## config.mk

```make
export PLATFORM = ihp-sg13g2
export DESIGN_NAME = handshake_sender
export DESIGN_NICKNAME = d
export VERILOG_FILES = /design/src/rtl/handshake_sender.sv
export SDC_FILE = /design/constraint.sdc
export NUM_CORES = 1
export LEC_CHECK = 0
export BUFFER_PORTS_ARGS = -buffer_cell sg13g2_buf_2
export CAP_MARGIN = 10
export CORE_MARGIN = 20
export CORE_UTILIZATION = 39
export DETAILED_ROUTE_END_ITERATION = 12
export HOLD_SLACK_MARGIN = 0.15
export PLACE_DENSITY_LB_ADDON = 0.05
export REMOVE_ABC_BUFFERS = 1
export SLEW_MARGIN = 20
export SYNTH_ARGS = -nofsm -noshare
export SYNTH_HDL_FRONTEND = slang
export SYNTH_SLANG_ARGS = --single-unit
```

## constraint.sdc

```tcl
create_clock -name clk -period 1.5 [get_ports clk]
set_input_delay 0 -clock clk [delete_from_list [all_inputs] [get_ports clk]]
set_output_delay 0 -clock clk [all_outputs]
set_load 0.05 [all_outputs]
```

## src/rtl/handshake_sender.sv

```systemverilog
// Source end of the valid/ready handshake: streams a preloaded DEPTH-entry buffer
// once per start, with a source-side throttle (valid_test) for stall testing.
module handshake_sender #(
    parameter int DATA_WIDTH = 8,
    parameter int DEPTH      = 16,
    parameter int ADDR_WIDTH = $clog2(DEPTH)
) (
    input  logic                  clk,
    input  logic                  rst,
    input  logic                  wr_en,
    input  logic [ADDR_WIDTH-1:0] wr_addr,
    input  logic [DATA_WIDTH-1:0] wr_data,
    input  logic                  start,
    input  logic                  valid_test,
    output logic                  valid,
    input  logic                  ready,
    output logic [DATA_WIDTH-1:0] data,
    output logic                  busy,
    output logic                  done,
    output logic [ADDR_WIDTH:0]   sent_count
);

    typedef enum logic [1:0] {
        S_IDLE,
        S_SEND,
        S_DONE
    } state_t;

    localparam logic [ADDR_WIDTH:0] LAST_IDX = (ADDR_WIDTH + 1)'(DEPTH - 1);

    logic [DATA_WIDTH-1:0] mem [DEPTH];

    state_t                state_q, state_d;
    logic [ADDR_WIDTH:0]   idx_q, idx_d;
    logic [ADDR_WIDTH:0]   idx_inc;
    logic                  valid_q, valid_d;
    logic [DATA_WIDTH-1:0] data_q, data_d;
    logic                  busy_q, busy_d;
    logic                  done_q, done_d;
    logic [ADDR_WIDTH:0]   cnt_q, cnt_d;

    // Buffer is only writable while idle so a run always sees a frozen image.
    always_ff @(posedge clk) begin
        if (wr_en && state_q == S_IDLE) begin
            mem[wr_addr] <= wr_data;
        end
    end

    assign idx_inc = idx_q + 1'b1;

    always_comb begin
        state_d = state_q;
        idx_d   = idx_q;
        valid_d = valid_q;
        data_d  = data_q;
        busy_d  = busy_q;
        done_d  = 1'b0;
        cnt_d   = cnt_q;

        case (state_q)
            S_IDLE: begin
                valid_d = 1'b0;
                busy_d  = 1'b0;
                if (start) begin
                    idx_d   = '0;
                    cnt_d   = '0;
                    busy_d  = 1'b1;
                    state_d = S_SEND;
                end
            end
            S_SEND: begin
                if (!valid_q) begin
                    if (valid_test) begin
                        valid_d = 1'b1;
                        data_d  = mem[idx_q[ADDR_WIDTH-1:0]];
                    end
                end else if (ready) begin
                    cnt_d = cnt_q + 1'b1;
                    if (idx_q == LAST_IDX) begin
                        valid_d = 1'b0;
                        done_d  = 1'b1;
                        state_d = S_DONE;
                    end else begin
                        idx_d = idx_inc;
                        // Back-to-back: prefetch the next word on the same edge.
                        if (valid_test) begin
                            data_d = mem[idx_inc[ADDR_WIDTH-1:0]];
                        end else begin
                            valid_d = 1'b0;
                        end
                    end
                end
            end
            S_DONE: begin
                valid_d = 1'b0;
                busy_d  = 1'b0;
                state_d = S_IDLE;
            end
            default: begin
                valid_d = 1'b0;
                busy_d  = 1'b0;
                state_d = S_IDLE;
            end
        endcase
    end

    always_ff @(posedge clk or posedge rst) begin
        if (rst) begin
            state_q <= S_IDLE;
            idx_q   <= '0;
            valid_q <= 1'b0;
            data_q  <= '0;
            busy_q  <= 1'b0;
            done_q  <= 1'b0;
            cnt_q   <= '0;
        end else begin
            state_q <= state_d;
            idx_q   <= idx_d;
            valid_q <= valid_d;
            data_q  <= data_d;
            busy_q  <= busy_d;
            done_q  <= done_d;
            cnt_q   <= cnt_d;
        end
    end

    assign valid      = valid_q;
    assign data       = data_q;
    assign busy       = busy_q;
    assign done       = done_q;
    assign sent_count = cnt_q;

endmodule

```

==> results of run 1 <==
[what timing repair did]
item	CTS	global route
endpoints found under the hold margin	121	0
gates resized for setup	0	6
setup endpoints to repair	0	10
setup buffers	0	0
hold buffers	19	0
[Yosys cell counts (2+ instances only)]
cell      number
nor2_1        40
buf_8          9
a221oi_1       7
mux4_1        37
nand4_1        5
or2_1          5
mux2_1       173
buf_4         10
nand2_1       27
a21o_1         9
a22oi_1       20
a21oi_1       16
dfrbpq_1     151
nor4_1         5
nand2b_1      13
nor2b_1        7
and3_1         2
xnor2_1        3
inv_1          8
nor3_2         2
and2_1         7
nand3_1       17
buf_1         31
xor2_1         2
o21ai_1       28
nor3_1        12
buf_2         23
[cell families (layout without fill, tap and decap cells)]
| kind of cell | count (synthesis) | after routing | share of synthesized area |
|---|---|---|---|
| other | 1 | 128 | 0.0004852 |
| buffers and inverters | 82 | 223 | 0.05629 |
| DFF | 151 | 151 | 0.4946 |
| AOI/OAI and AO/OA | 81 | 81 | 0.05660 |
| xor gates and xnor gates | 5 | 5 | 0.004852 |
| and+or+nand+nor | 145 | 145 | 0.08309 |
| muxes | 210 | 210 | 0.3041 |
[registers in the layout, summed over array words and instances, names as in the netlist]
| signal | count |
|---|---|
| busy | 1 |
| sent_count | 5 |
| idx_q | 5 |
| state_q | 2 |
| valid | 1 |
| mem | 128 |
| done | 1 |
| data | 8 |
[layout make-up]
class	count	area, um^2	area share
tie cells	128	929.0	0.05108
flip-flops and latches	151	7401	0.4069
clock inverters	9	48.99	0.002694
repair buffers	156	1540	0.08470
multi-input cells	441	6713	0.3691
clock buffers	49	1504	0.08270
inverters	9	50.80	0.002793
[worst max-delay path, delay by kind of cell, from the launching register on]
| family | cells | cell delay [ps] |
|---|---|---|
| compound gates | 3 | 430 |
| buf+inv | 1 | 380 |
| flops | 1 | 290 |
| simple gates | 1 | 170 |
[final timing paths]
kind	start	to	slack (ps)	cells after the start
worst min register to register	idx_q[4]$_DFFE_PP0P_	idx_q[4]$_DFFE_PP0P_	290	1
worst min-delay path	wr_data[3]	mem[1][3]$_DFFE_PP_	210	3
max in group asynchronous	rst	data[0]$_DFFE_PP0P_	820	4
min in group asynchronous	rst	idx_q[4]$_DFFE_PP0P_	290	3
worst max-delay path	idx_q[3]$_DFFE_PP0P_	valid$_DFF_PP0_	100	5
worst max register to register	idx_q[3]$_DFFE_PP0P_	valid$_DFF_PP0_	100	5
[per-stage QoR]
step	total power, mW	instance area, um^2	setup TNS [ps]	utilization	std cells
after floorplan	9.504	15090	-17900	-	729
after global placement	10.35	16310	0	0.4332	866
after detailed placement	10.39	16310	0	0.4332	866
after CTS	15.05	18180	0	0.4826	943
after global routing	15.54	18190	0	0.4829	943
final	15.02	18190	0	0.4829	943
[routing by layer]
metal | track usage | routed length (um)
Metal3 | 0.1435 | 16510
Metal4 | 0.0005527 | 515
Metal2 | 0.1785 | 15600
Metal5 | 0 | 21
[power by group]
group	internal (mW)	switching, mW
clock network	3.18	1.43
logic	2.16	1.88
registers	6.10	0.283
total	11.4	3.59
==> run_results.csv, run 1 <==
group,metric,value,unit
floorplan,rows,51,
floorplan,pin_count,34,
logic_synthesis,synth_top_flop_cell,"dfrbpq_1",
routing,drt-pass1-iter-count,4,
worst_setup_path,required,1750,ps
worst_setup_path,critPathMaxStageDelay,380,ps
sta,hold_violations,0,
clocking,clk_latency,370,ps
clocking,cts_sinks,151,
worst_setup_path,crit_type,"register to register",
clocking,cts_buffers,49,
layout,drive_above_1_share,0.1357,
floorplan,chipHeight,235.8,um
layout,final_common_cell,"mux2_1",
sta,finClkSkew,5.647,ps
grt,globalRouteTotalUtil,0.07985,
placement,gp_congestion,0.4854,
worst_setup_path,crit_chain,"nand4_1 > o21ai_1 > a21o_2 > o21ai_1 > dlygate4sd3_1",
sta,min_period,1397,ps
placement,port-buffer-count,33,
worst_setup_path,crit_path_end_kind,"register",
outcome,status,"finished with violations",
floorplan,die_w,235.8,um
layout,syn_to_final_growth,21.59,%
clocking,clk_pin_slew,30,ps
sta,rsz0062_at_grt,"false",
routing,antenna_left,0,
power,p_per_area,825.7,nW/um^2
worst_hold_path,hp-class,"primary input to register",
logic_synthesis,synth_top_area_frac,0.4946,
routing,drt_iter0_markers,218,
layout,antennaDiodeCount,0,
routing,wl_per_cell,34.62,um
floorplan,tapCellCount,0,
floorplan,initial_core_util,0.3972,
layout,final_cell_mix,"mux2_1 (173), dfrbpq_1 (149), tiehi (128), buf_1 (67), buf_2 (60)",
floorplan,core_area,37660,um^2
floorplan,die_area,55620,um^2
sta,fanout_violations,1,
worst_setup_path,cp.arrival,1650,ps
worst_setup_path,crit_slowest_cell,"dlygate4sd3_1",
logic_synthesis,yosysSeqAreaShare,0.4946,
routing,vias,5884,
logic_synthesis,synth_cell_types,33,
clocking,cts-root-buf,"buf_8",
grt,grt_max_degree,17,
sta,finalSetupViolations,0,
logic_synthesis,synthCells,675,
clocking,h-tree-depth,5,
logic_synthesis,ys_warn_count,1,
worst_setup_path,start_kind,"register",
grt,antenna_found_initial,0,
job,drv_cap,0,
grt,grt_pass1_wl,49050,um
power,power.leakage,1329,nW
sta,fin_crit_sh,0.9312,
worst_setup_path,critPathMaxFanout,8,
sta,fin_ws,103.2,ps
placement,dp_hpwl,24470,um
logic_synthesis,synth.area.top_cells,"dfrbpq_1 (49%), mux2_1 (21%), mux4_1 (9.4%)",
logic_synthesis,syn_avg_cell_area,22.16,um^2
routing,via_per_inst,6.240,
sta,maxClockFrequency,715.9,MHz
power,ir_worst_vdd,0.01610,V
worst_setup_path,crit_path_frequent_cell,"o21ai_1",
routing,routed_wl,32650,um
clocking,cts_buffer_depth,3,
sta,hold_ws,205.2,ps
logic_synthesis,synth.cell_area,14960,um^2
grt,grt_pass1_vias,6384,
sta,relSlewSlack,0.8732,
logic_synthesis,yosys.area.top_type,"dfrbpq_1",
routing,drc_errors,0,
logic_synthesis,synth-seq-cells,151,
layout,fillCellCount,2144,
grt,globalRoute.totalOverflow,0,
clocking,cts_tree,"built",
outcome,violations,"fanout limit",
layout,nets,954,
sta,tightestPinTransition,318.0,ps
placement,place_ws,39.83,ps
sta,slew_violations,0,
Note: power is estimated with default switching activity, not from simulation.
==> run 2: changes to the inputs <==
CORE_ASPECT_RATIO = 0.6   (was default)
==> run_results.csv, run 2 (same netlist as run 1, synthesis figures left out) <==
group,metric,value,unit
placement,dp_hpwl,24920,um
placement,place_ws,-10.28,ps
worst_hold_path,min_path_cells,3,
power,power.leakage,1302,nW
placement,dp.cells,874,
layout,syn_to_final_growth,22.84,%
layout,top_register,"mem",
grt,antenna_found_initial,0,
worst_hold_path,holdPathEnd,"mem[7][7]$_DFFE_PP_",
worst_setup_path,required,1750,ps
floorplan,pin_count,34,
routing,routed_wl,33420,um
clocking,h-tree-depth,5,
layout,design_area,18370,um^2
worst_setup_path,crit_start,"idx_q[1]$_DFFE_PP0P_",
clocking,cts_tree,"built",
worst_setup_path,start_kind,"register",
sta,rsz0062_at_grt,"false",
sta,maxClockFrequency,704.1,MHz
job,drv_cap,0,
sta,fanout_violations,1,
sta,slew_violations,0,
clocking,cts_buffers,49,
worst_setup_path,crit_type,"register to register",
layout,final_common_cell,"mux2_1",
placement,port-buffer-count,33,
worst_setup_path,cp.arrival,1670,ps
routing,drc_errors,0,
worst_setup_path,r2r_end,"data[2]$_DFFE_PP0P_",
worst_hold_path,hold_start,"wr_data[7]",
routing,wl_metal2,13900,um
routing,vias,5833,
sta,min_period,1420,ps
clocking,clk_pin_slew,30,ps
floorplan,chipHeight,191.7,um
layout,drive_above_1_share,0.1408,
routing,wl_per_cell,35.11,um
layout,final_cell_mix,"mux2_1 (172), dfrbpq_1 (149), tiehi (128), buf_1 (73), buf_2 (52)",
layout,largest_register_ffs,128,
layout,fillCellCount,2067,
grt,grt_pass1_wl,48950,um
routing,dr_wl_metal4,515,um
floorplan,core_area,37220,um^2
sta,tns,0,ps
layout,antennaDiodeCount,0,
sta,fin_crit_sh,0.9468,
power,p_per_area,825.2,nW/um^2
worst_setup_path,rr_startpoint,"idx_q[1]$_DFFE_PP0P_",
grt,grt_max_degree,17,
worst_hold_path,hp-class,"primary input to register",
grt,globalRouteTotalUtil,0.07941,
worst_setup_path,ff2ff_path_depth,8,
floorplan,tapCellCount,0,
power,ir_worst_vdd,0.01794,V
worst_setup_path,crit_path_end_kind,"register",
routing,drt_iter0_markers,289,
routing,via_per_inst,6.127,
sta,hold_ws,205.7,ps
grt,grt_pass1_vias,6476,
routing,wl_metal3,19010,um
sta,hold_violations,0,
grt,globalRoute.totalOverflow,0,
floorplan,initial_core_util,0.4019,
outcome,violations,"fanout limit",
floorplan,die_w,292.8,um
layout,nets,963,
sta,fin_ws,79.74,ps
layout,instances_no_fill,952,
routing,drt-pass1-iter-count,4,
sta,finClkSkew,4.811,ps
sta,finalSetupViolations,0,
clocking,cts-root-buf,"buf_8",
placement,placed_area,16460,um^2
sta,relSlewSlack,0.8806,
placement,gp_congestion,0.4680,
layout,final_core_util,0.4937,
power,fin_total_pwr,15.16,mW
outcome,status,"finished with violations",
worst_setup_path,rrSetupSlack,80,ps
floorplan,rows,39,
floorplan,die_area,56130,um^2
clocking,cts_buffer_depth,3,
clocking,cts_sinks,151,
sta,tightestPinTransition,299.4,ps
clocking,clk_latency,370,ps
routing,antenna_left,0,
worst_setup_path,critPathMaxFanout,8,
run 2: report_power, final:
group / total, mW / switching [mW] / internal (mW)
combinational: 4.22 / 1.96 / 2.26
clock: 4.58 / 1.40 / 3.18
sequential: 6.37 / 0.273 / 6.10
run 2: cell type report:
cell class                 instances  area [um^2]  area share
timing repair buffer             165         1707     0.09292
clock buffer                      49         1504     0.08186
inverter                           9        50.80    0.002765
tie                              128        929.0     0.05056
multi-input combinational        441         6733      0.3664
clock inverter                     9        48.99    0.002666
sequential                       151         7401      0.4028
run 2: how the worst max path moves through the flow:
stage | to | slack [ps] | cells after the start
global placement | data[2]$_DFFE_PP0P_ | 4 | 8
CTS | data[3]$_DFFE_PP0P_ | 20 | 7
floorplan | data[5]$_DFFE_PP0P_ | -1220 | 6
detailed placement | data[2]$_DFFE_PP0P_ | -10 | 8
finish | data[2]$_DFFE_PP0P_ | 80 | 8
global route | mem[4][4]$_DFFE_PP_ | 2 | 5
run 2: critical path: stages, from the launching register on:
cell and delay [ps]:
dfrbpq_2 230, buf_8 120, buf_8 100, mux2_2 200
a221oi_1 220, nor3_2 100, nor4_2 150, a21oi_1 60
mux2_1 110
run 2: routing by layer:
metal | part of all wire | vias to the layer above | global-route usage
Metal1 | - | 3037 | -
Metal2 | 0.42 | 2699 | 0.1506
Metal3 | 0.57 | 95 | 0.1642
Metal4 | 0.015 | 2 | 0
Metal5 | 0.00018 | - | 0
run 2: timing repair:
item,CTS,global route
setup buffers,0,1
resized for setup,1,8
hold buffers,19,0
setup endpoints to repair,1,9
hold endpoints to repair,137,0
pin swaps,0,2
==> run 3: changes to the inputs <==
ABC_AREA = 1   (was default)
CAP_MARGIN = 20   (was 10)
HOLD_SLACK_MARGIN = 0.12   (was 0.15)
==> run_results.csv, run 3 <==
group,metric,value,unit
logic_synthesis,yosys.area.top_type,"dfrbpq_1",
floorplan,chipHeight,195.4,um
logic_synthesis,yosysSeqAreaShare,0.4714,
logic_synthesis,synthCells,1115,
power,p_per_area,947.1,nW/um^2
clocking,cts_buffer_depth,3,
logic_synthesis,synth.most_common_cell,"nand2_1",
layout,largest_register_ffs,128,
power,internal_power,12.29,mW
worst_setup_path,crit_chain,"inv_1 > and3_2 > nand2b_2 > nor2_2 > nand2_2 > o21ai_1 > dlygate4sd3_1",
grt,globalRoute.totalOverflow,0,
worst_setup_path,start_kind,"register",
worst_setup_path,required,1750,ps
routing,wl_per_cell,28.60,um
sta,slew_violations,0,
floorplan,pin_count,34,
grt,antenna_found_initial,0,
worst_setup_path,critPathBufInv,2,
routing,drt_iter0_markers,287,
logic_synthesis,syn_avg_cell_area,14.07,um^2
power,ir_worst_vdd,0.06774,V
layout,nets,1433,
sta,finalSetupViolations,0,
sta,fin_crit_sh,0.9332,
worst_setup_path,crit_slowest_cell,"dlygate4sd3_1",
clocking,cts-root-buf,"buf_8",
logic_synthesis,synth-seq-cells,151,
worst_setup_path,critPathMaxFanout,4,
clocking,h-tree-depth,5,
outcome,status,"finished with violations",
worst_setup_path,critPathMaxStageDelay,390,ps
power,switching_share,0.3165,
floorplan,core_area,39120,um^2
logic_synthesis,yosys-top-cells-count,"nand2_1 (393), dfrbpq_1 (151), o21ai_1 (143)",
logic_synthesis,synth_top_area_frac,0.4714,
logic_synthesis,synth.cell_area,15690,um^2
layout,syn_to_final_growth,20.97,%
floorplan,die_area,58410,um^2
outcome,violations,"fanout limit",
worst_setup_path,cp_top_family,"simple AND/OR/NAND/NOR gates",
routing,vias,7998,
power,power.leakage,1346,nW
layout,antennaDiodeCount,0,
worst_setup_path,cp.arrival,1650,ps
clocking,clk_pin_slew,20,ps
layout,final_core_util,0.4853,
logic_synthesis,synth_top_flop_cell,"dfrbpq_1",
routing,wl_metal2,17460,um
routing,drc_errors,0,
placement,place_ws,43.21,ps
power,p_switching,5.691,mW
sta,fanout_violations,1,
routing,via_per_inst,5.624,
clocking,clk_latency,380,ps
placement,placed_area,17030,um^2
floorplan,die_w,299.0,um
sta,hold_violations,0,
clocking,cts_buffers,49,
layout,design_area,18980,um^2
worst_setup_path,crit_type,"register to register",
routing,routed_wl,40670,um
layout,drive_above_1_share,0.1181,
power,p_seq_frac,0.442,
logic_synthesis,synth_cell_types,29,
layout,top_register,"mem",
clocking,cts_tree,"built",
routing,drt-pass1-iter-count,4,
sta,maxClockFrequency,714.4,MHz
sta,tns,0,ps
routing,antenna_left,0,
power,p_comb_frac,0.300,
sta,relSlewSlack,0.8772,
sta,tightestPinTransition,307.9,ps
floorplan,initial_core_util,0.4012,
layout,final_cell_mix,"nand2_1 (393), dfrbpq_1 (149), o21ai_1 (143), tiehi (128), buf_1 (102)",
sta,rsz0062_at_grt,"false",
grt,grt_pass1_vias,8360,
sta,min_period,1400,ps
floorplan,tapCellCount,0,
clocking,cts_sinks,151,
power,power_frac_clock,0.258,
sta,finClkSkew,4.797,ps
grt,grt_pass1_wl,60520,um
placement,dp_hpwl,32170,um
grt,globalRouteTotalUtil,0.09261,
worst_setup_path,crit_path_end_kind,"register",
grt,grt_max_degree,17,
logic_synthesis,ys_warn_count,1,
routing,wl_metal3,22460,um
layout,fillCellCount,2409,
placement,port-buffer-count,33,
layout,final_common_cell,"nand2_1",
job,drv_cap,0,
sta,fin_ws,100.2,ps
placement,gp_congestion,0.5043,
floorplan,rows,40,
logic_synthesis,synth.area.top_cells,"dfrbpq_1 (47%), nand2_1 (18%), o21ai_1 (8.3%)",
worst_hold_path,hp-class,"primary input to register",
routing,dr_wl_metal4,654,um
## run 3: cell types whose count changed after synthesis, moves of 29 or more
cell     previous run  this run
nor2b_1             7        44
inv_1               8        37
mux4_1             37         0
mux2_1            173         0
nand3_1            17        97
nand2_1            27       393
o21ai_1            28       143
nor2_1             40        69
## run 3: per-stage QoR
stage	hold WS (ps)	power, mW	cells
final	191.9	17.98	1422
after global routing	183.5	18.87	1422
after CTS	132.0	17.91	1418
after detailed placement	199.6	13.20	1340
after global placement	201.4	13.21	1340
after floorplan	81.59	10.78	1177
## run 3: cells by family (layout without fill, tap and decap cells)
logic type	Yosys count	after routing	share of synthesized area
simple gates	659	659	0.3333
other cells	1	128	0.0004625
flops	151	151	0.4714
buf+inv	111	291	0.08082
compound gates	191	191	0.1121
xor+xnor	2	2	0.001850
## run 3: tightest hold or removal path: cells and delay by family
| kind | cells | cell delay (ps) |
|---|---|---|
| buffers and inverters | 2 | 460 |
| AO/OA/AOI/OAI | 1 | 70 |
## run 3: final timing paths
path,startpoint,to,slack (ps),cells after the start
worst max-delay path,state_q[1]$_DFFE_PP0P_,mem[0][4]$_DFFE_PP_,100,7
worst min-delay path,ready,valid$_DFF_PP0_,190,3
worst max register to register,state_q[1]$_DFFE_PP0P_,mem[0][4]$_DFFE_PP_,100,7
worst min register to register,mem[5][1]$_DFFE_PP_,mem[5][1]$_DFFE_PP_,290,2
max in group asynchronous,rst,idx_q[4]$_DFFE_PP0P_,780,4
min in group asynchronous,rst,busy$_DFFE_PP0N_,400,3
## run 3: routing by layer
layer   GRT usage  vias up  part of all wire
Metal1          -     4205                 -
Metal4          0       15             0.016
Metal5          0        -            0.0023
Metal3     0.1875      139              0.55
Metal2     0.1809     3639              0.43
## run 3: layout make-up
cell class	count	area, um^2	area share
inverters	46	295.7	0.01558
flip-flops and latches	151	7401	0.3898
tie cells	128	929.0	0.04893
repair buffers	187	1769	0.09319
clock inverters	9	48.99	0.002581
multi-input cells	852	7036	0.3706
clock buffers	49	1504	0.07923
## run 3: what timing repair did
item,CTS,global route
hold buffers,20,1
setup endpoints to repair,0,13
resized for setup,0,11
setup buffers,0,4
hold endpoints to repair,125,1
## run 3: power groups by stage
stage / Combinational [mW] / Clock, mW / Sequential (mW)
floorplan: 2.70 / 0 / 8.09
global placement: 5.21 / 0 / 8.00
detailed placement: 5.21 / 0 / 7.99
CTS: 5.28 / 4.68 / 7.95
global route: 5.94 / 4.86 / 8.07
finish: 5.39 / 4.64 / 7.95
